The PDK used here is ASAP7 with modified .lib files: the timing, capacitance and power values were changed, while the .lef, .gds and wire RC files are unchanged. All results below are for the modified .lib, and differ from what the original PDK gives.

### src/rtl/baby_store_pkg.sv
// Shared types and constants for the Manchester Baby store/loader.
// Imported by the controller and its RAM.
package baby_store_pkg;

    typedef enum logic [2:0] {
        IDLE = 3'd0,
        LOAD = 3'd1,
        RUN  = 3'd2,
        HALT = 3'd3,
        DUMP = 3'd4
    } state_t;

    localparam int DEF_DATA_W = 32;
    localparam int DEF_ADDR_W = 5;

    localparam logic RW_READ  = 1'b0;
    localparam logic RW_WRITE = 1'b1;

endpackage

### src/rtl/baby_store_mem.sv
// Single-port store for the Baby: synchronous write, registered read.
// The controller owns the port and muxes core, load and dump traffic.
module baby_store_mem
    import baby_store_pkg::*;
#(
    parameter int DATA_W = DEF_DATA_W,
    parameter int ADDR_W = DEF_ADDR_W
) (
    input  logic              clock,
    input  logic              reset_n,
    input  logic              en,
    input  logic              we,
    input  logic [ADDR_W-1:0] addr,
    input  logic [DATA_W-1:0] wdata,
    output logic [DATA_W-1:0] rdata
);

    logic [DATA_W-1:0] store [2**ADDR_W];

    // array write; storage is deliberately left unreset
    always_ff @(posedge clock) begin
        if (en && we) begin
            store[addr] <= wdata;
        end
    end

    // read register updates only on an enabled read
    always_ff @(posedge clock or negedge reset_n) begin
        if (!reset_n) begin
            rdata <= '0;
        end else if (en && !we) begin
            rdata <= store[addr];
        end
    end

endmodule

### src/rtl/baby_store_ctrl.sv
// Store-and-loader controller for the Manchester Baby core.
// Loads programs, serves core strobes, dumps RAM after stop.
module baby_store_ctrl
    import baby_store_pkg::*;
#(
    parameter int DATA_W    = DEF_DATA_W,
    parameter int ADDR_W    = DEF_ADDR_W,
    parameter int CNT_W     = 16,
    parameter bit AUTO_DUMP = 1'b0
) (
    input  logic              clock,
    input  logic              reset_n_i,
    input  logic              mem_strobe_i,
    input  logic [ADDR_W-1:0] ram_addr_i,
    input  logic              ram_rw_en_i,
    input  logic [DATA_W-1:0] ram_data_i,
    output logic [DATA_W-1:0] ram_data_o,
    output logic              ram_data_oe_o,
    input  logic              stop_lamp_i,
    output logic              core_reset_o,
    input  logic              cmd_load_i,
    input  logic              cmd_run_i,
    input  logic              cmd_dump_i,
    input  logic              cmd_abort_i,
    input  logic              load_valid_i,
    output logic              load_ready_o,
    input  logic [DATA_W-1:0] load_data_i,
    output logic              dump_valid_o,
    input  logic              dump_ready_i,
    output logic [DATA_W-1:0] dump_data_o,
    output logic              dump_last_o,
    output logic [2:0]        state_o,
    output logic [CNT_W-1:0]  run_count_o
);

    localparam logic [ADDR_W-1:0] ADDR_MAX = '1;
    localparam logic [CNT_W-1:0]  CNT_MAX  = '1;

    state_t            state;
    state_t            state_nxt;
    logic [ADDR_W-1:0] addr_cnt;
    logic              addr_clr;
    logic              addr_inc;
    logic              cnt_clr;
    logic [CNT_W-1:0]  run_count;
    logic              dump_vld;

    logic              load_hs;
    logic              dump_hs;
    logic              dump_fetch;
    logic              dump_at_last;

    logic              mem_en;
    logic              mem_we;
    logic [ADDR_W-1:0] mem_addr;
    logic [DATA_W-1:0] mem_wdata;
    logic [DATA_W-1:0] mem_rdata;

    logic              run_view;
    logic [DATA_W-1:0] ram_hold;

    assign load_hs      = (state == LOAD) && load_valid_i;
    assign dump_hs      = (state == DUMP) && dump_vld && dump_ready_i;
    assign dump_fetch   = (state == DUMP) && !dump_vld;
    assign dump_at_last = (addr_cnt == ADDR_MAX);

    // next state and counter control, abort > load > dump > run
    always_comb begin
        state_nxt = state;
        addr_clr  = 1'b0;
        addr_inc  = 1'b0;
        cnt_clr   = 1'b0;
        unique case (state)
            IDLE: begin
                priority case (1'b1)
                    cmd_abort_i: state_nxt = IDLE;
                    cmd_load_i: begin
                        state_nxt = LOAD;
                        addr_clr  = 1'b1;
                    end
                    cmd_dump_i: begin
                        state_nxt = DUMP;
                        addr_clr  = 1'b1;
                    end
                    cmd_run_i: begin
                        state_nxt = RUN;
                        cnt_clr   = 1'b1;
                    end
                    default: state_nxt = IDLE;
                endcase
            end
            LOAD: begin
                if (cmd_abort_i) begin
                    state_nxt = IDLE;
                end else if (load_hs) begin
                    addr_inc = 1'b1;
                    if (dump_at_last) begin
                        state_nxt = IDLE;
                    end
                end
            end
            RUN: begin
                if (cmd_abort_i) begin
                    state_nxt = IDLE;
                end else if (stop_lamp_i) begin
                    if (AUTO_DUMP) begin
                        state_nxt = DUMP;
                        addr_clr  = 1'b1;
                    end else begin
                        state_nxt = HALT;
                    end
                end
            end
            HALT: begin
                priority case (1'b1)
                    cmd_abort_i: state_nxt = IDLE;
                    cmd_load_i: begin
                        state_nxt = LOAD;
                        addr_clr  = 1'b1;
                    end
                    cmd_dump_i: begin
                        state_nxt = DUMP;
                        addr_clr  = 1'b1;
                    end
                    default: state_nxt = HALT;
                endcase
            end
            DUMP: begin
                if (cmd_abort_i) begin
                    state_nxt = IDLE;
                end else if (dump_hs) begin
                    if (dump_at_last) begin
                        state_nxt = IDLE;
                    end else begin
                        addr_inc = 1'b1;
                    end
                end
            end
            default: state_nxt = IDLE;
        endcase
    end

    // state register
    always_ff @(posedge clock or negedge reset_n_i) begin
        if (!reset_n_i) begin
            state <= IDLE;
        end else begin
            state <= state_nxt;
        end
    end

    // shared load/dump address counter; state exit prevents wrap
    always_ff @(posedge clock or negedge reset_n_i) begin
        if (!reset_n_i) begin
            addr_cnt <= '0;
        end else if (addr_clr) begin
            addr_cnt <= '0;
        end else if (addr_inc) begin
            addr_cnt <= addr_cnt + 1'b1;
        end
    end

    // saturating count of strobes served in RUN
    always_ff @(posedge clock or negedge reset_n_i) begin
        if (!reset_n_i) begin
            run_count <= '0;
        end else if (cnt_clr) begin
            run_count <= '0;
        end else if (state == RUN && mem_strobe_i
                     && run_count != CNT_MAX) begin
            run_count <= run_count + 1'b1;
        end
    end

    // dump valid: fetch cycle, then hold until accepted
    always_ff @(posedge clock or negedge reset_n_i) begin
        if (!reset_n_i) begin
            dump_vld <= 1'b0;
        end else if (state == DUMP && state_nxt == DUMP) begin
            dump_vld <= dump_vld ? !dump_ready_i : 1'b1;
        end else begin
            dump_vld <= 1'b0;
        end
    end

    // RAM port mux: core in RUN, stream in LOAD, fetch in DUMP
    always_comb begin
        mem_en    = 1'b0;
        mem_we    = RW_READ;
        mem_addr  = addr_cnt;
        mem_wdata = load_data_i;
        unique case (state)
            RUN: begin
                mem_en    = mem_strobe_i;
                mem_we    = (ram_rw_en_i == RW_WRITE);
                mem_addr  = ram_addr_i;
                mem_wdata = ram_data_i;
            end
            LOAD: begin
                mem_en = load_valid_i;
                mem_we = RW_WRITE;
            end
            DUMP: begin
                mem_en = dump_fetch;
                mem_we = RW_READ;
            end
            default: mem_en = 1'b0;
        endcase
    end

    baby_store_mem #(
        .DATA_W (DATA_W),
        .ADDR_W (ADDR_W)
    ) u_mem (
        .clock   (clock),
        .reset_n (reset_n_i),
        .en      (mem_en),
        .we      (mem_we),
        .addr    (mem_addr),
        .wdata   (mem_wdata),
        .rdata   (mem_rdata)
    );

    // park the last core read when a dump fetch reuses the read register
    always_ff @(posedge clock or negedge reset_n_i) begin
        if (!reset_n_i) begin
            run_view <= 1'b1;
            ram_hold <= '0;
        end else if (mem_en && !mem_we) begin
            if (state == RUN) begin
                run_view <= 1'b1;
            end else begin
                if (run_view) begin
                    ram_hold <= mem_rdata;
                end
                run_view <= 1'b0;
            end
        end
    end

    assign ram_data_o    = run_view ? mem_rdata : ram_hold;
    assign ram_data_oe_o = (state == RUN) && (ram_rw_en_i == RW_READ);
    assign core_reset_o  = !(state == RUN || state == HALT);
    assign load_ready_o  = (state == LOAD);
    assign dump_valid_o  = dump_vld;
    assign dump_data_o   = dump_vld ? mem_rdata : '0;
    assign dump_last_o   = dump_vld && dump_at_last;
    assign state_o       = state;
    assign run_count_o   = run_count;

endmodule

### config.mk
export PLATFORM = asap7
export DESIGN_NAME = baby_store_ctrl
export DESIGN_NICKNAME = d
export VERILOG_FILES = /design/src/rtl/baby_store_pkg.sv /design/src/rtl/baby_store_mem.sv /design/src/rtl/baby_store_ctrl.sv
export SDC_FILE = /design/constraint.sdc
export NUM_CORES = 1
export LEC_CHECK = 0
export ABC_AREA = 1
export BUFFER_PORTS_ARGS = -buffer_cell BUFx2_ASAP7_75t_R
export CAP_MARGIN = 10
export CORE_ASPECT_RATIO = 0.8
export CORE_UTILIZATION = 30
export CORNER = TC
export DETAILED_ROUTE_END_ITERATION = 8
export PLACE_DENSITY = 0.45
export SLEW_MARGIN = 20
export SYNTH_ARGS = -nofsm -noshare
export SYNTH_HDL_FRONTEND = slang
export SYNTH_SLANG_ARGS = --single-unit
export TC_NLDM_LIB_FILES = /design/modified/asap7sc7p5t_AO_RVT_TT_nldm_211120.lib /design/modified/asap7sc7p5t_INVBUF_RVT_TT_nldm_220122.lib /design/modified/asap7sc7p5t_OA_RVT_TT_nldm_211120.lib /design/modified/asap7sc7p5t_SIMPLE_RVT_TT_nldm_211120.lib /design/modified/asap7sc7p5t_SEQ_RVT_TT_nldm_220123.lib
### constraint.sdc
# times in ps, capacitances in fF
create_clock -name clock -period 1090 [get_ports clock]
set_input_delay 218 -clock clock [delete_from_list [all_inputs] [get_ports clock]]
set_output_delay 218 -clock clock [all_outputs]
set_load 0.5 [all_outputs]
### asap7_excerpts/config.mk
# From asap7/config.mk (excerpt)
# A value set with ?= is a default, which the design's own settings replace.
export DONT_USE_CELLS          = *x1p*_ASAP7* *xp*_ASAP7*
export DONT_USE_CELLS          += SDF* ICG*
export PLACE_DENSITY ?= 0.60
export MIN_ROUTING_LAYER       ?= M2
export MIN_CLK_ROUTING_LAYER   ?= M4
export MAX_ROUTING_LAYER       ?= M7
### asap7_excerpts/tech.lef
# From asap7/lef/asap7_tech_1x_201209.lef (excerpt)
LAYER M1
  TYPE ROUTING ;
  DIRECTION VERTICAL ;
  PITCH 0.036 ;
  WIDTH 0.018 ;
END M1
LAYER M2
  TYPE ROUTING ;
  DIRECTION HORIZONTAL ;
  WIDTH 0.018 ;
  PITCH 0.045 0.036 ;
END M2
LAYER M3
  TYPE ROUTING ;
  DIRECTION VERTICAL ;
  PITCH 0.036 ;
  WIDTH 0.018 ;
END M3
LAYER M4
  TYPE ROUTING ;
  DIRECTION HORIZONTAL ;
  PITCH 0.048 ;
  WIDTH 0.024 ;
END M4
LAYER M5
  TYPE ROUTING ;
  DIRECTION VERTICAL ;
  PITCH 0.048 ;
  WIDTH 0.024 ;
END M5
LAYER M6
  TYPE ROUTING ;
  DIRECTION HORIZONTAL ;
  PITCH 0.064 ;
  WIDTH 0.032 ;
END M6
LAYER M7
  TYPE ROUTING ;
  DIRECTION VERTICAL ;
  PITCH 0.064 ;
  WIDTH 0.032 ;
  TYPE ROUTING ;
  DIRECTION VERTICAL ;
END M7
# From asap7/lef/asap7sc7p5t_28_R_1x_220121a.lef (excerpt)
SITE asap7sc7p5t
  CLASS CORE ;
  SIZE 0.054 BY 0.270 ;
END asap7sc7p5t
### asap7_excerpts/setRC.tcl
# From asap7/setRC.tcl (excerpt)
# kohm/um and fF/um, for estimates until the routed wires are extracted.
set_layer_rc -layer M2 -resistance 4.62311E-02 -capacitance 1.84542E-01
set_layer_rc -layer M3 -resistance 3.63251E-02 -capacitance 1.53955E-01
set_layer_rc -layer M4 -resistance 2.03083E-02 -capacitance 1.89434E-01
set_layer_rc -layer M5 -resistance 1.93005E-02 -capacitance 1.71593E-01
set_layer_rc -layer M6 -resistance 1.18619E-02 -capacitance 1.76146E-01
set_layer_rc -layer M7 -resistance 1.25311E-02 -capacitance 1.47030E-01
set_wire_rc -signal -resistance 3.23151E-02 -capacitance 1.73323E-01
set_wire_rc -clock -resistance 5.13971E-02 -capacitance 1.44549E-01
### asap7_excerpts/modified/cells.lib
/* Modified .lib (not the original ASAP7 values) */
/* An excerpt, not the whole library; the values are the modified ones that the flow read. It holds,
   for a selection of cell families, the type with the most total area after synthesis (run 1). It
   also covers part of the worst setup path after synthesis (run 1). Some of that path's arcs have
   their delay table, with only the index points near the path's slews and loads. Where several
   tables fit an arc's edges, the slowest sets its delay; tables that set no delay on this path are
   left out. The other tables are samples, cut to their first index points. All files have the units
   and conditions of the first. Everything else is left out. */
/* /design/modified/asap7sc7p5t_AO_RVT_TT_nldm_211120.lib (modified) */
library (asap7sc7p5t_AO_RVT_TT_nldm_211120) {
  delay_model : table_lookup;
  capacitive_load_unit (1,ff);
  leakage_power_unit : "1pW";
  time_unit : "1ps";
  voltage_unit : "1V";
  nom_voltage : 0.7;
  lu_table_template (delay_template_7x7_x1) {
    variable_1 : input_net_transition;
    variable_2 : total_output_net_capacitance;
  }
  cell (AO21x1_ASAP7_75t_R) {
    area : 0.08748;
    pin (Y) {
      direction : output;
      function : "(A1 * A2) + (B)";
      timing () {
        related_pin : "A1";
        timing_sense : positive_unate;
        timing_type : combinational;
        cell_fall (delay_template_7x7_x1) {
          index_1 ("20, 40, 80");
          index_2 ("0.72, 1.44, 2.88, 5.76");
          values ( \
            "43.7249, 49.1484, 58.5851, 75.9302", \
            "53.5561, 59.1643, 68.7292, 86.1377", \
            "66.9915, 72.8372, 82.5607, 100.171" \
          );
        }
      }
    }
    pin (A1) {
      direction : input;
      capacitance : 0.533784;
    }
    pin (A2) {
      direction : input;
      capacitance : 0.547219;
    }
    pin (B) {
      direction : input;
      capacitance : 0.547908;
    }
  }
  cell (AOI21x1_ASAP7_75t_R) {
    area : 0.11664;
    leakage_power () {
      value : 133.307;
    }
    pin (Y) {
      direction : output;
      function : "(!A1 * !B) + (!A2 * !B)";
    }
    pin (A1) {
      direction : input;
      capacitance : 1.06802;
    }
    pin (A2) {
      direction : input;
      capacitance : 0.924757;
    }
    pin (B) {
      direction : input;
      capacitance : 1.089;
    }
  }
}
/* /design/modified/asap7sc7p5t_INVBUF_RVT_TT_nldm_220122.lib (modified) */
library (asap7sc7p5t_INVBUF_RVT_TT_nldm_211120) {
  lu_table_template (delay_template_7x7_x1) {
    variable_1 : input_net_transition;
    variable_2 : total_output_net_capacitance;
  }
  cell (BUFx2_ASAP7_75t_R) {
    area : 0.0729;
    leakage_power () {
      value : 125.512;
    }
    pin (Y) {
      direction : output;
      function : "A";
    }
    pin (A) {
      direction : input;
      capacitance : 0.507565;
    }
  }
  cell (BUFx3_ASAP7_75t_R) {
    area : 0.08748;
    pin (Y) {
      direction : output;
      function : "A";
      timing () {
        related_pin : "A";
        timing_sense : positive_unate;
        timing_type : combinational;
        cell_rise (delay_template_7x7_x1) {
          index_1 ("80, 160");
          index_2 ("2.88, 5.76, 11.52, 23.04");
          values ( \
            "46.8933, 52.6123, 63.1254, 83.5799", \
            "59.6145, 65.6544, 76.1913, 96.5754" \
          );
        }
      }
    }
    pin (A) {
      direction : input;
      capacitance : 0.59811;
    }
  }
  cell (INVx1_ASAP7_75t_R) {
    area : 0.04374;
    leakage_power () {
      value : 39.3923;
    }
    pin (Y) {
      direction : output;
      function : "!A";
    }
    pin (A) {
      direction : input;
      capacitance : 0.415352;
    }
  }
  cell (INVx5_ASAP7_75t_R) {
    area : 0.10206;
    pin (Y) {
      direction : output;
      function : "!A";
      timing () {
        related_pin : "A";
        timing_sense : negative_unate;
        timing_type : combinational;
        cell_fall (delay_template_7x7_x1) {
          index_1 ("40, 80");
          index_2 ("2.88, 5.76, 11.52");
          values ( \
            "22.2817, 30.009, 41.7365", \
            "28.7821, 39.4033, 55.6172" \
          );
        }
      }
    }
    pin (A) {
      direction : input;
      capacitance : 1.94802;
    }
  }
}
/* /design/modified/asap7sc7p5t_OA_RVT_TT_nldm_211120.lib (modified) */
library (asap7sc7p5t_OA_RVT_TT_nldm_211120) {
  lu_table_template (delay_template_7x7_x1) {
    variable_1 : input_net_transition;
    variable_2 : total_output_net_capacitance;
  }
  power_lut_template (power_template_7x7_x1) {
    variable_1 : input_transition_time;
    variable_2 : total_output_net_capacitance;
  }
  cell (OAI21x1_ASAP7_75t_R) {
    area : 0.11664;
    leakage_power () {
      value : 107.865;
    }
    pin (Y) {
      direction : output;
      function : "(!A1 * !A2) + (!B)";
      timing () {
        related_pin : "B";
        timing_sense : negative_unate;
        timing_type : combinational;
        when : "(!A1 * A2)";
        cell_rise (delay_template_7x7_x1) {
          index_1 ("10, 20, 40");
          index_2 ("0.72, 1.44, 2.88");
          values ( \
            "12.3921, 15.0374, 19.7902", \
            "16.3985, 20.0107, 25.8979", \
            "21.8138, 26.96, 35.0686" \
          );
        }
      }
      internal_power () {
        related_pin : "B";
        when : "(!A1 * A2)";
        rise_power (power_template_7x7_x1) {
          index_1 ("5, 10");
          index_2 ("0.72, 1.44, 2.88");
          values ( \
            "0.285613, 0.288681, 0.29361", \
            "0.277294, 0.28285, 0.284869" \
          );
        }
      }
    }
    pin (A1) {
      direction : input;
      capacitance : 0.72306;
    }
    pin (A2) {
      direction : input;
      capacitance : 0.619123;
    }
    pin (B) {
      direction : input;
      capacitance : 0.812949;
    }
  }
}
/* /design/modified/asap7sc7p5t_SIMPLE_RVT_TT_nldm_211120.lib (modified) */
library (asap7sc7p5t_SIMPLE_RVT_TT_nldm_211120) {
  lu_table_template (delay_template_7x7_x1) {
    variable_1 : input_net_transition;
    variable_2 : total_output_net_capacitance;
  }
  power_lut_template (power_template_7x7_x1) {
    variable_1 : input_transition_time;
    variable_2 : total_output_net_capacitance;
  }
  cell (AND2x2_ASAP7_75t_R) {
    area : 0.08748;
    leakage_power () {
      value : 170.756;
    }
    pin (Y) {
      direction : output;
      function : "(A * B)";
      timing () {
        related_pin : "A";
        timing_sense : positive_unate;
        timing_type : combinational;
        cell_rise (delay_template_7x7_x1) {
          index_1 ("5, 10, 20");
          index_2 ("1.44, 2.88");
          values ( \
            "33.1605, 39.2753", \
            "35.2275, 41.3239", \
            "39.1671, 45.253" \
          );
        }
      }
    }
    pin (A) {
      direction : input;
      capacitance : 0.372161;
    }
    pin (B) {
      direction : input;
      capacitance : 0.405268;
    }
  }
  cell (NAND2x1_ASAP7_75t_R) {
    area : 0.08748;
    leakage_power () {
      value : 87.5861;
    }
    pin (Y) {
      direction : output;
      function : "(!A) + (!B)";
      timing () {
        related_pin : "B";
        timing_sense : negative_unate;
        timing_type : combinational;
        cell_fall (delay_template_7x7_x1) {
          index_1 ("40, 80");
          index_2 ("0.72, 1.44");
          values ( \
            "22.9686, 30.0806", \
            "28.4464, 38.0705" \
          );
        }
      }
      internal_power () {
        related_pin : "B";
        rise_power (power_template_7x7_x1) {
          index_1 ("5, 10, 20");
          index_2 ("0.72, 1.44, 2.88");
          values ( \
            "0.118276, 0.122981, 0.126792", \
            "0.113623, 0.117309, 0.121573", \
            "0.10902, 0.111825, 0.116073" \
          );
        }
      }
    }
    pin (A) {
      direction : input;
      capacitance : 0.940674;
    }
    pin (B) {
      direction : input;
      capacitance : 0.940814;
    }
  }
  cell (NOR2x1_ASAP7_75t_R) {
    area : 0.08748;
    leakage_power () {
      value : 97.6547;
    }
    pin (Y) {
      direction : output;
      function : "(!A * !B)";
    }
    pin (A) {
      direction : input;
      capacitance : 0.710966;
    }
    pin (B) {
      direction : input;
      capacitance : 0.722198;
    }
  }
  cell (NOR3x2_ASAP7_75t_R) {
    area : 0.2916;
    pin (Y) {
      direction : output;
      function : "(!A * !B * !C)";
      timing () {
        related_pin : "A";
        timing_sense : negative_unate;
        timing_type : combinational;
        cell_fall (delay_template_7x7_x1) {
          index_1 ("80, 160");
          index_2 ("11.52, 23.04, 46.08");
          values ( \
            "101.699, 143.899, 220.348", \
            "138.237, 193.786, 278.907" \
          );
        }
      }
    }
    pin (A) {
      direction : input;
      capacitance : 1.89062;
    }
    pin (B) {
      direction : input;
      capacitance : 1.84894;
    }
    pin (C) {
      direction : input;
      capacitance : 1.70562;
    }
  }
  cell (OR3x1_ASAP7_75t_R) {
    area : 0.08748;
    leakage_power () {
      value : 55.3204;
    }
    pin (Y) {
      direction : output;
      function : "(A) + (B) + (C)";
      timing () {
        related_pin : "A";
        timing_sense : positive_unate;
        timing_type : combinational;
        cell_rise (delay_template_7x7_x1) {
          index_1 ("5, 10, 20");
          index_2 ("0.72, 1.44");
          values ( \
            "20.3562, 25.0384", \
            "22.92, 27.5934", \
            "27.3188, 32.0035" \
          );
        }
      }
    }
    pin (A) {
      direction : input;
      capacitance : 0.567849;
    }
    pin (B) {
      direction : input;
      capacitance : 0.53094;
    }
    pin (C) {
      direction : input;
      capacitance : 0.531214;
    }
  }
  cell (TIEHIx1_ASAP7_75t_R) {
    area : 0.04374;
    leakage_power () {
      value : 0.657625;
    }
    pin (H) {
      direction : output;
      function : "1";
    }
  }
  cell (XOR2x2_ASAP7_75t_R) {
    area : 0.16038;
    leakage_power () {
      value : 277.582;
    }
    pin (Y) {
      direction : output;
      function : "(A * !B) + (!A * B)";
      timing () {
        related_pin : "A";
        timing_sense : positive_unate;
        timing_type : combinational;
        when : "!B";
        cell_rise (delay_template_7x7_x1) {
          index_1 ("5, 10");
          index_2 ("1.44, 2.88, 5.76");
          values ( \
            "27.3248, 31.959, 39.9012", \
            "28.7558, 33.3868, 41.3288" \
          );
        }
      }
    }
    pin (A) {
      direction : input;
      capacitance : 0.699836;
    }
    pin (B) {
      direction : input;
      capacitance : 0.738744;
    }
  }
}
/* /design/modified/asap7sc7p5t_SEQ_RVT_TT_nldm_220123.lib (modified) */
library (asap7sc7p5t_SEQ_RVT_TT_nldm_220123) {
  lu_table_template (delay_template_7x7) {
    variable_1 : input_net_transition;
    variable_2 : total_output_net_capacitance;
  }
  power_lut_template (passive_power_template_7x1) {
    variable_1 : input_transition_time;
  }
  cell (DFFASRHQNx1_ASAP7_75t_R) {
    area : 0.37908;
    pin (QN) {
      direction : output;
      function : "IQN";
      timing () {
        related_pin : "CLK";
        timing_sense : non_unate;
        timing_type : rising_edge;
        cell_rise (delay_template_7x7) {
          index_1 ("5, 10");
          index_2 ("1.44, 2.88, 5.76");
          values ( \
            "86.4031, 99.4524, 121.036", \
            "89.0393, 102.098, 123.683" \
          );
        }
      }
    }
    pin (CLK) {
      direction : input;
      capacitance : 0.388835;
    }
    pin (D) {
      direction : input;
      capacitance : 0.47181;
    }
    pin (RESETN) {
      direction : input;
      capacitance : 0.621424;
    }
    pin (SETN) {
      direction : input;
      capacitance : 0.906738;
    }
    ff (IQN,IQNN) {
      clear : "!SETN";
      clocked_on : "CLK";
      next_state : "!D";
      preset : "!RESETN";
    }
  }
  cell (DFFHQNx1_ASAP7_75t_R) {
    area : 0.2916;
    leakage_power () {
      value : 158.519;
    }
    pin (QN) {
      direction : output;
      function : "IQN";
    }
    pin (CLK) {
      direction : input;
      capacitance : 0.398778;
      internal_power () {
        when : "(!D * !QN)";
        fall_power (passive_power_template_7x1) {
          index_1 ("5, 10, 20");
          values ( \
            "0.533668, 0.530477, 0.524991" \
          );
        }
      }
    }
    pin (D) {
      direction : input;
      capacitance : 0.46941;
    }
    ff (IQN,IQNN) {
      clocked_on : "CLK";
      next_state : "!D";
    }
  }
}
Results with the modified .lib:
# The excerpt's cells in the synthesized netlist (run 1)
[synth_cells_by_type] cell="DFFHQNx1" n=1024 total_area_um2=298.598
[synth_cells_by_type] cell="OAI21x1" n=1444 total_area_um2=168.428
[synth_cells_by_type] cell="NAND2x1" n=860 total_area_um2=75.233
[synth_cells_by_type] cell="AOI21x1" n=532 total_area_um2=62.052
[synth_cells_by_type] cell="AO21x1" n=705 total_area_um2=61.673
[synth_cells_by_type] cell="NOR2x1" n=663 total_area_um2=57.999
[synth_cells_by_type] cell="INVx1" n=1078 total_area_um2=47.152
[synth_cells_by_type] cell="BUFx2" n=555 total_area_um2=40.460
[synth_cells_by_type] cell="DFFASRHQNx1" n=90 total_area_um2=34.117
[synth_cells_by_type] cell="OR3x1" n=62 total_area_um2=5.424
[synth_cells_by_type] cell="AND2x2" n=36 total_area_um2=3.149
[synth_cells_by_type] cell="BUFx3" n=31 total_area_um2=2.712
[synth_cells_by_type] cell="NOR3x2" n=2 total_area_um2=0.583
[synth_cells_by_type] cell="INVx5" n=2 total_area_um2=0.204
[synth_cells_by_type] cell="XOR2x2" n=1 total_area_um2=0.160
[synth_cells_by_type] cell="TIEHIx1" n=1 total_area_um2=0.044
[synth_cells_by_type] cell="other types (16)" n=163 total_area_um2=22.905
[synth_cells_by_type] cell="all cells" n=7249 total_area_um2=880.894

# Cell delays on the worst setup path before layout (run 1)
# OpenSTA, ideal clock, no wires.
[synth_path_start] path_kind="reg-to-reg" launch_clk_at_ps=0.0
[synth_path_arcs] cell="DFFASRHQNx1" pins="CLK to QN" edges="rise to rise" input_slew_ps=0.0 load_fF=4.12 arc_delay_ps=106.1 t_out_ps=106.1
[synth_path_arcs] cell="INVx5" pins="A to Y" edges="rise to fall" input_slew_ps=75.9 load_fF=5.28 arc_delay_ps=36.7 t_out_ps=142.8
[synth_path_arcs] cell="NAND3x2" pins="A to Y" edges="fall to rise" input_slew_ps=42.7 load_fF=7.05 arc_delay_ps=62.4 t_out_ps=205.2
[synth_path_arcs] cell="INVx1" pins="A to Y" edges="rise to fall" input_slew_ps=96.5 load_fF=1.72 arc_delay_ps=51.8 t_out_ps=257.0
[synth_path_arcs] cell="AO21x1" pins="A1 to Y" edges="fall to fall" input_slew_ps=59.9 load_fF=2.16 arc_delay_ps=70.8 t_out_ps=327.8
[synth_path_arcs] cell="AOI21x1" pins="A1 to Y" edges="fall to rise" input_slew_ps=36.0 load_fF=6.69 arc_delay_ps=74.1 t_out_ps=401.8
[synth_path_arcs] cell="NOR3x2" pins="A to Y" edges="rise to fall" input_slew_ps=116.7 load_fF=14.52 arc_delay_ps=131.0 t_out_ps=532.9
[synth_path_arcs] cell="NAND2x1" pins="B to Y" edges="fall to rise" input_slew_ps=149.9 load_fF=5.54 arc_delay_ps=129.7 t_out_ps=662.6
[synth_path_arcs] cell="BUFx3" pins="A to Y" edges="rise to rise" input_slew_ps=149.6 load_fF=9.39 arc_delay_ps=70.6 t_out_ps=733.2
[synth_path_arcs] cell="NAND2x1" pins="B to Y" edges="rise to fall" input_slew_ps=45.4 load_fF=0.81 arc_delay_ps=24.7 t_out_ps=757.8
[synth_path_arcs] cell="OAI21x1" pins="B to Y" edges="fall to rise" input_slew_ps=29.0 load_fF=0.47 arc_delay_ps=17.3 t_out_ps=775.2
[synth_capture] arrival_time_ps=775.2 required_time_ps=1063.1 setup_slack_ps=287.9

Results with the modified .lib:
==> impl_metrics.yaml, run 1 <==
run_status:
  outcome: "finished, final reports clean"
clocking:
  cts_hold_buf: 0
  cts.sinks: 1114
  clkLatencyLatePin_ps: 138
  postCtsSetupRepairBufs: 0
  cts_tree: "built"
  clk_path_buf_depth: 3
  cts_buffers: 66
  clk_pin_slew_ps: 20
  h-tree-depth: 3
  cts_root_buf: "BUFx16f"
critical_path:
  cp-start-kind: "flip-flop"
  worst-endpoint-arrival_ps: 1159
  cp_max_fo: 18
  endpoint_kind: "flip-flop"
  path_cells: "NAND3x2 > INVx1 > AO21x1 > AOI21x1 > NOR2x2 > NAND2x2 > BUFx3 > NOR2x1 > AO21x1"
  startpoint: "state_o[2]$_DFF_PN0_"
  critical_path_required_ps: 1212
  critPathSlowestCell: "NAND2x2"
  path_class: "reg -> reg"
  cp_common_cell: "AO21x1"
  r2r_start: "state_o[2]$_DFF_PN0_"
  max_stage_delay_ps: 157
power_and_ir_drop:
  powerDensity_nw_per_um2: 3280
  p_leak_nw: 736
  ir_drop_mv: 1.53
grt:
  grt.busiest_layer: "M2"
  grt_usage_pct: 9.46
  grt_pass1_vias: 52700
  grt_pass1_wl_mm: 35.8
  grt.overflow.total: 0
  grtUsagem4_pct: 1.57
  use_m3_pct: 18.3
  grt_max_degree: 71
  groute.layer.m2.usage_pct: 25.1
sta:
  finalSetupTns_ps: 0
  maxSlewViolCount: 0
  tightest_slew_ps: 256
  timing.fmax_ghz: 0.965
  skew_ps: 13.0
  finalCritPeriodShare_pct: 95.1
  hold_viol: 0
  whs_ps: 77.2
  rsz0062_at_grt: "no"
  finalSetupViolCount: 0
  finalCriticalPeriod_ps: 1036
  slew_headroom_pct: 20.1
synth:
  yosys.area.top_type: "DFFHQNx1"
  yosysSeqAreaShare_pct: 37.8
  ys_warn_count: 1
  synth_cell_type_count: 32
  syn_area_um2: 881
  synthCells: 7249
  yosysTopAreaCellShare_pct: 33.9
  ys_ff_latch: 1114
  yosys-top-cells-area: "DFFHQNx1, OAI21x1, NAND2x1"
  synthTopCellsByCount: "OAI21x1, INVx1, DFFHQNx1"
  ys.flop_type: "DFFHQNx1"
  yosysMostFrequentCell: "OAI21x1"
  postSynthAreaPerCell_um2: 0.122
  synthArstFlopShare_pct: 8.08
placement:
  dpl.hpwl_mm: 15.9
  port_buffers: 167
  globalplace.congestion: 0.560
hold_path:
  min-delay-path-class: "in -> async"
layout:
  layout-drive-gt1-share_pct: 8.11
  num-fill-cells: 13800
  diodes: 0
  area_growth_pct: 5.16
  nNetsFinal: 7270
drt:
  routed_wl_mm: 25.5
  final_antenna_net_count: 0
  dr_wl_m4_mm: 1.54
  wirelength_m2_mm: 11.7
  dr_wl_m3_mm: 11.7
  wire_per_inst_um: 3.28
  drc: 0
  via_per_inst: 7.98
  vias: 62100
  dr.first_iter.drc_count: 893
  dr.pass1.iters: 4
floorplanning:
  core_um2: 2930
  die-area_um2: 3160
  ioPinCount: 168
  initial_utilization_pct: 30.1
  dieWidth_um: 62.6
  rows: 179
  die_h_um: 50.5
run:
  max_cap_violations: 0
[final cells by class]
type / instances / area (um^2) / area share [%]
Clock buffer: 74 / 31.3 / 3.38
Multi-Input combinational cell: 4440 / 454 / 49.0
Clock inverter: 42 / 3.28 / 0.354
Inverter: 1083 / 47.6 / 5.14
Sequential cell: 1114 / 333 / 35.9
Tap cell: 539 / 15.7 / 1.70
Timing Repair Buffer: 395 / 37.8 / 4.08
Tie cell: 90 / 3.94 / 0.425
[critical path: cells and delay by family, from the launching register on]
family | cells | cell delay [ps]
buffers and inverters | 2 | 150
AOI/OAI and AO/OA | 3 | 228
and+or+nand+nor | 4 | 480
DFF | 1 | 141
[metal layers]
| metal | vias up | share of wire (%) |
|---|---|---|
| M6 | 0 | 0 |
| M2 | 36300 | 46 |
| M4 | 307 | 6.0 |
| M5 | 0 | 1.8 |
| M1 | 22800 | - |
| M3 | 2715 | 46 |
| M7 | - | 0 |
[power breakdown]
part | internal, W | total, W | switching, W
clock | 0.000524 | 0.000941 | 0.000417
combinational | 0.000221 | 0.000704 | 0.000482
sequential | 0.00132 | 0.00140 | 0.0000712
[layout by cell type, fill, tap and decap left out, drive strengths merged, types with 40 or more instances in the layout]
cell	n
AO21	705
OR3	62
NAND2	888
DFFASRHQN	90
NOR2	669
NOR3	40
AOI21	532
BUF	469
OAI21	1444
DFFHQN	1024
INV	1123
TIEHI	90
[logic make-up after synthesis]
group                     Yosys count  share of synthesized area (%)
AOI/OAI and AO/OA                2721                           33.8
and+or+nand+nor                  1718                           17.7
buffers and inverters            1694                           10.7
DFF                              1114                           37.8
xor gates and xnor gates            1                         0.0182
other                               1                        0.00497
[sequential cells by signal, indices dropped and copies added, names as in the netlist]
name,cells
u_mem.rdata,32
run_view,1
ram_hold,32
u_mem.store,1024
run_count_o,16
state_o,3
addr_cnt,5
dump_valid_o,1
[timing repair]
action,CTS,global route
resized for setup,0,1
hold endpoints to repair,0,0
setup endpoints to repair,0,2
[final timing paths]
kind / to / slack, ps / depth (start not counted)
max: u_mem.store[7][23]$_DFFE_PP_ / 54 / 9
min: ram_hold[9]$_DFFE_PN0P_ / 77 / 1
max reg2reg: u_mem.store[7][23]$_DFFE_PP_ / 54 / 9
min reg2reg: run_count_o[4]$_DFFE_PN0P_ / 96 / 1
max in group asynchronous: run_view$_DFFE_PN1P_ / 820 / 2
min in group clock: run_count_o[4]$_DFFE_PN0P_ / 96 / 1
[stage by stage]
step | worst slack, ps | utilization [%] | cell area, um^2 | power (W) | cells
4_1_cts | 43.1 | 31.6 | 925 | 0.00306 | 7768
2_1_floorplan | 288 | - | 885 | 0.00197 | 7338
3_3_place_gp | 71.8 | 30.4 | 889 | 0.00215 | 7647
5_1_grt | 18.3 | 31.7 | 926 | 0.00315 | 7777
6_report | 53.6 | 31.7 | 926 | 0.00304 | 7777
3_5_place_dp | 64.4 | 30.4 | 890 | 0.00215 | 7652
Power figures use the tool's default switching activity.
==> run 2, diff against run 1 <==
Settings changed: MAX_ROUTING_LAYER set to M5.
Results with the modified .lib:
==> run 2 against run 1 <==
Clock skew rose by 0.83 ps. Hold slack improved by 1.2 ps. Non-clock buffer count rose by 1. Worst setup slack improved by 21 ps. Register-to-register slack improved by 21 ps. Clock-buffer cell count fell by 9. Largest power group unchanged. Wire length rose by 0.23%. Sequential share of layout area rose by 0.16 points. Cell count barely moved. Power fell by 2.7%. Critical path depth did not move. Sequential power barely moved.
==> impl_metrics.yaml, run 2 (synthesis gave the netlist of run 1 again) <==
critical_path:
  cp-start-kind: "flip-flop"
  r2r_start: "state_o[2]$_DFF_PN0_"
  startpoint: "state_o[2]$_DFF_PN0_"
  endpoint_kind: "flip-flop"
  path_class: "reg -> reg"
  worst-endpoint-arrival_ps: 1137
  critical_path_required_ps: 1212
  cp_max_fo: 18
placement:
  post-place-ws_ps: 88.5
  port_buffers: 167
  dpl.hpwl_mm: 15.9
  globalplace.congestion: 0.610
  dp_cells: 7652
sta:
  finalCriticalPeriod_ps: 1015
  finalCritPeriodShare_pct: 93.1
  maxSlewViolCount: 0
  layout_setup_ws_ps: 74.8
  finalSetupViolCount: 0
  skew_ps: 13.8
  whs_ps: 78.4
  finalSetupTns_ps: 0
  rsz0062_at_grt: "no"
  slew_headroom_pct: 19.6
  tightest_slew_ps: 257
  timing.fmax_ghz: 0.985
  hold_viol: 0
clocking:
  postCtsSetupRepairBufs: 0
  cts_root_buf: "BUFx16f"
  clk_pin_slew_ps: 21
  cts.sinks: 1114
  cts_buffers: 60
  clk_path_buf_depth: 3
  cts_tree: "built"
  clkLatencyLatePin_ps: 138
  h-tree-depth: 2
  cts_resized: 0
  cts_hold_buf: 0
layout:
  largest-register: "u_mem.store"
  layout.cells.non_filler: 7774
  layout-drive-gt1-share_pct: 8.11
  largest_reg_flops: 1024
  layout_common_cells: "OAI21x1, INVx1, DFFHQNx1"
  diodes: 0
  top_regs: "u_mem.store: 1024 flops, ram_hold: 32 flops, u_mem.rdata: 32 flops"
  area_growth_pct: 4.70
  layout_commonest_cell: "OAI21x1"
  nNetsFinal: 7265
floorplanning:
  rows: 179
  initial_utilization_pct: 30.1
  dieWidth_um: 62.6
  die_h_um: 50.5
  core_um2: 2930
  ioPinCount: 168
  die-area_um2: 3160
drt:
  wire_per_inst_um: 3.28
  dr.first_iter.drc_count: 909
  final_antenna_net_count: 0
  dr_wl_m4_mm: 1.45
  via_per_inst: 7.91
  wirelength_m2_mm: 11.8
  top_layer: "M5"
  dr_wl_m3_mm: 11.8
  drc: 0
  vias: 61500
  dr.pass1.iters: 4
  routed_wl_mm: 25.5
power_and_ir_drop:
  p_leak_nw: 729
  powerDensity_nw_per_um2: 3210
  finalPower_w: 0.00296
  ir_drop_mv: 1.51
grt:
  grt_max_degree: 67
  grt_pass1_vias: 52900
  grt_pass1_wl_mm: 36.0
  grt_usage_pct: 12.4
  grt.overflow.total: 0
run_status:
  outcome: "finished, final reports clean"
run:
  max_cap_violations: 0
hold_path:
  min-delay-path-class: "in -> async"
run 2: cell count changes in the layout (fill, tap and decap cells not counted), moves of 2 or more:
| cell | delta |
|---|---|
| BUFx24 | -13 |
| INVx2 | -10 |
| INVx3 | +10 |
| INVx4 | +8 |
| BUFx6f | +4 |
| INVx1 | -4 |
| INVx5 | +3 |
| BUFx16f | +2 |
run 2: path summary, 6_finish.rpt:
check	end	depth (start not counted)	slack, ps
min reg2reg	run_count_o[13]$_DFFE_PN0P_	1	95
min in group clock	run_count_o[13]$_DFFE_PN0P_	1	95
max in group asynchronous	run_view$_DFFE_PN1P_	2	815
max reg2reg	u_mem.store[7][27]$_DFFE_PP_	9	75
max	u_mem.store[7][27]$_DFFE_PP_	9	75
min	ram_hold[9]$_DFFE_PN0P_	1	78
run 2: layout make-up:
class / instances / area, um^2
clock inverter: 47 / 3.86
tap: 539 / 15.7
fill: 13900 / 2000
clock buffer: 65 / 26.7
timing repair buffer: 396 / 37.8
tie: 90 / 3.94
inverter: 1083 / 47.6
multi-input combinational: 4440 / 454
sequential: 1114 / 333
run 2: critical path, stage by stage (launching register included):
cell and delay [ps]:
DFFASRHQNx1 141, NAND3x2 126, INVx1 70, AO21x1 81, AOI21x1 82, NOR2x2 152
NAND2x2 147, BUFx3 83, NOR2x1 40, AO21x1 56
run 2: metrics by stage:
| step | util (%) | instance area [um^2] |
|---|---|---|
| after floorplan | - | 885 |
| after global placement | 30.4 | 890 |
| after detailed placement | 30.4 | 891 |
| after CTS | 31.5 | 921 |
| after global routing | 31.5 | 922 |
| final | 31.5 | 922 |
run 2: power by group:
part           switching [W]  internal [W]
logic               0.000483      0.000222
registers          0.0000716       0.00132
clock network       0.000412      0.000448
total               0.000966       0.00199
run 2: per-layer routing:
metal  vias to the layer above  track usage [%]
M1                       22800                -
M2                       36000             25.1
M3                        2416             18.6
M4                         331             1.58
M5                           0            0.997
M6                           0                -
M7                           -                -
==> run 3, diff against run 2 <==
Settings changed: CORE_UTILIZATION 30 to 45, PLACE_DENSITY 0.45 to 0.61.
Results with the modified .lib:
==> run 3 against run 2 <==
Power decreased by 1.8%. Sequential share of layout area is 0.23 points higher. Clock-buffer cell count is 1 lower. Die area is 32% lower. Cell count decreased by 2.4%. Combinational power shrank 2%. Sequential power about the same. Via count fell by 1.1%. Critical path type unchanged.
==> impl_metrics.yaml, run 3 (synthesis gave the netlist of run 1 again) <==
drt:
  dr_wl_m3_mm: 10.6
  final_antenna_net_count: 0
  drc: 0
  routed_wl_mm: 22.1
  vias: 60800
  dr_wl_m4_mm: 1.84
  via_per_inst: 8.02
  dr.pass1.iters: 4
  wire_per_inst_um: 2.91
  wirelength_m2_mm: 9.33
  dr.first_iter.drc_count: 1004
floorplanning:
  rows: 146
  dieWidth_um: 51.5
  core_um2: 1950
  die-area_um2: 2140
  die_h_um: 41.6
  initial_utilization_pct: 45.2
  ioPinCount: 168
sta:
  hold_viol: 0
  rsz0062_at_grt: "no"
  tightest_slew_ps: 264
  skew_ps: 14.6
  finalSetupViolCount: 0
  slew_headroom_pct: 17.3
  finalCritPeriodShare_pct: 88.7
  timing.fmax_ghz: 1.03
  finalSetupTns_ps: 0
  finalCriticalPeriod_ps: 967
  maxSlewViolCount: 0
power_and_ir_drop:
  combinationalPowerShare_pct: 23.7
  clkPwrFrac_pct: 28.7
  powerDensity_nw_per_um2: 3170
  ir_drop_mv: 1.66
  netSwitchingFraction_pct: 32.0
  seqPwrFrac_pct: 47.6
  p_leak_nw: 727
  finalPower_w: 0.00291
  switching_power_w: 0.000930
  p_int_w: 0.00198
critical_path:
  path_class: "reg -> reg"
  crit_buf_inv: 3
  worst-endpoint-arrival_ps: 1082
  max_stage_delay_ps: 184
  cp_top_family: "simple AND/OR/NAND/NOR gates"
  cp_common_cell: "NOR2x1"
  critical_path_required_ps: 1205
  critPathSlowestCell: "NAND2x2"
  cp-start-kind: "flip-flop"
  cp_max_fo: 28
  r2r_cells: 11
  path_cells: "INVx5 > OR3x1 > NOR2x1 > INVx1 > NAND2x1 > AOI21x1 > NOR2x2 > NAND2x2 > BUFx6f > NOR2x1 > AO21x1"
  endpoint_kind: "flip-flop"
  crit_cells: 11
placement:
  port_buffers: 167
  dpl.hpwl_mm: 13.7
  globalplace.congestion: 0.616
layout:
  seqCellArea_um2: 333
  diodes: 0
  layout_commonest_cell: "OAI21x1"
  layout-drive-gt1-share_pct: 7.88
  largest_reg_flops: 1024
  num-fill-cells: 10000
  multi_input_area_um2: 454
  largest-register: "u_mem.store"
  layout_common_cells: "OAI21x1, INVx1, DFFHQNx1"
  area_growth_pct: 4.03
  top_regs: "u_mem.store: 1024 flops, ram_hold: 32 flops, u_mem.rdata: 32 flops"
  nNetsFinal: 7251
clocking:
  cts_resized: 0
  cts.sinks: 1114
  postCtsSetupRepairBufs: 0
  cts_hold_buf: 0
  cts_root_buf: "BUFx16f"
  cts_buffers: 58
  clk_path_buf_depth: 3
  h-tree-depth: 2
  cts_tree: "built"
  clk_pin_slew_ps: 22
  clkLatencyLatePin_ps: 134
run:
  max_cap_violations: 0
grt:
  grt_max_degree: 87
  grt_pass1_vias: 52700
  grt.overflow.total: 0
  grt_pass1_wl_mm: 32.3
  grt_usage_pct: 15.9
run_status:
  outcome: "finished, final reports clean"
hold_path:
  min-delay-path-class: "in -> async"
[run 3: changes by cell type in the layout (fill, tap and decap cells not counted), sizes merged]
| cell | before | now |
|---|---|---|
| CKINVDC | 2 | 6 |
| BUF | 461 | 448 |
| INV | 1128 | 1121 |
[run 3: metrics by stage]
step / cell area (um^2) / cells / setup slack, ps / util (%) / hold WS [ps]
after global routing: 916 / 7585 / 81.6 / 47.0 / 73.3
final: 916 / 7585 / 123 / 47.0 / 82.1
after detailed placement: 884 / 7471 / 141 / 45.4 / 95.6
after CTS: 915 / 7579 / 127 / 47.0 / 65.6
after global placement: 884 / 7468 / 129 / 45.4 / 93.1
after floorplan: 885 / 7338 / 288 / - / 90.4
[run 3: final cells by class]
| type | count | area share (%) |
|---|---|---|
| multi-input cells | 4440 | 49.5 |
| flip-flops and latches | 1114 | 36.3 |
| inverters | 1083 | 5.19 |
| repair buffers | 384 | 4.03 |
| clock buffers | 64 | 2.83 |
| well taps | 366 | 1.16 |
| clock inverters | 44 | 0.508 |
| tie cells | 90 | 0.430 |
[run 3: per-layer routing]
metal  part of all wire [%]  vias to the layer above  GRT usage [%]
M1                        -                    22700              -
M2                       42                    34700           31.3
M3                       48                     3044           24.8
M4                      8.3                      288           1.68
M5                      1.6                        0           1.27
M6                        0                        0              -
M7                        0                        -              -
[run 3: power by group through the flow]
stage / clock network [W] / logic, W / registers [W]
CTS: 0.000840 / 0.000690 / 0.00139
global placement: 0 / 0.000680 / 0.00143
detailed placement: 0 / 0.000687 / 0.00143
global route: 0.000877 / 0.000735 / 0.00139
floorplan: 0 / 0.000561 / 0.00141
finish: 0.000835 / 0.000689 / 0.00138
[run 3: path summary, 6_finish.rpt]
| check | start | to | slack (ps) |
|---|---|---|---|
| max | state_o[0]$_DFF_PN0_ | u_mem.store[15][0]$_DFFE_PP_ | 123 |
| min | reset_n_i | ram_hold[2]$_DFFE_PN0P_ | 82 |
| max reg2reg | state_o[0]$_DFF_PN0_ | u_mem.store[15][0]$_DFFE_PP_ | 123 |
| min reg2reg | run_count_o[13]$_DFFE_PN0P_ | run_count_o[13]$_DFFE_PN0P_ | 95 |
| max in group asynchronous | reset_n_i | u_mem.rdata[23]$_DFFE_PN0P_ | 828 |
| min in group clock | run_count_o[13]$_DFFE_PN0P_ | run_count_o[13]$_DFFE_PN0P_ | 95 |
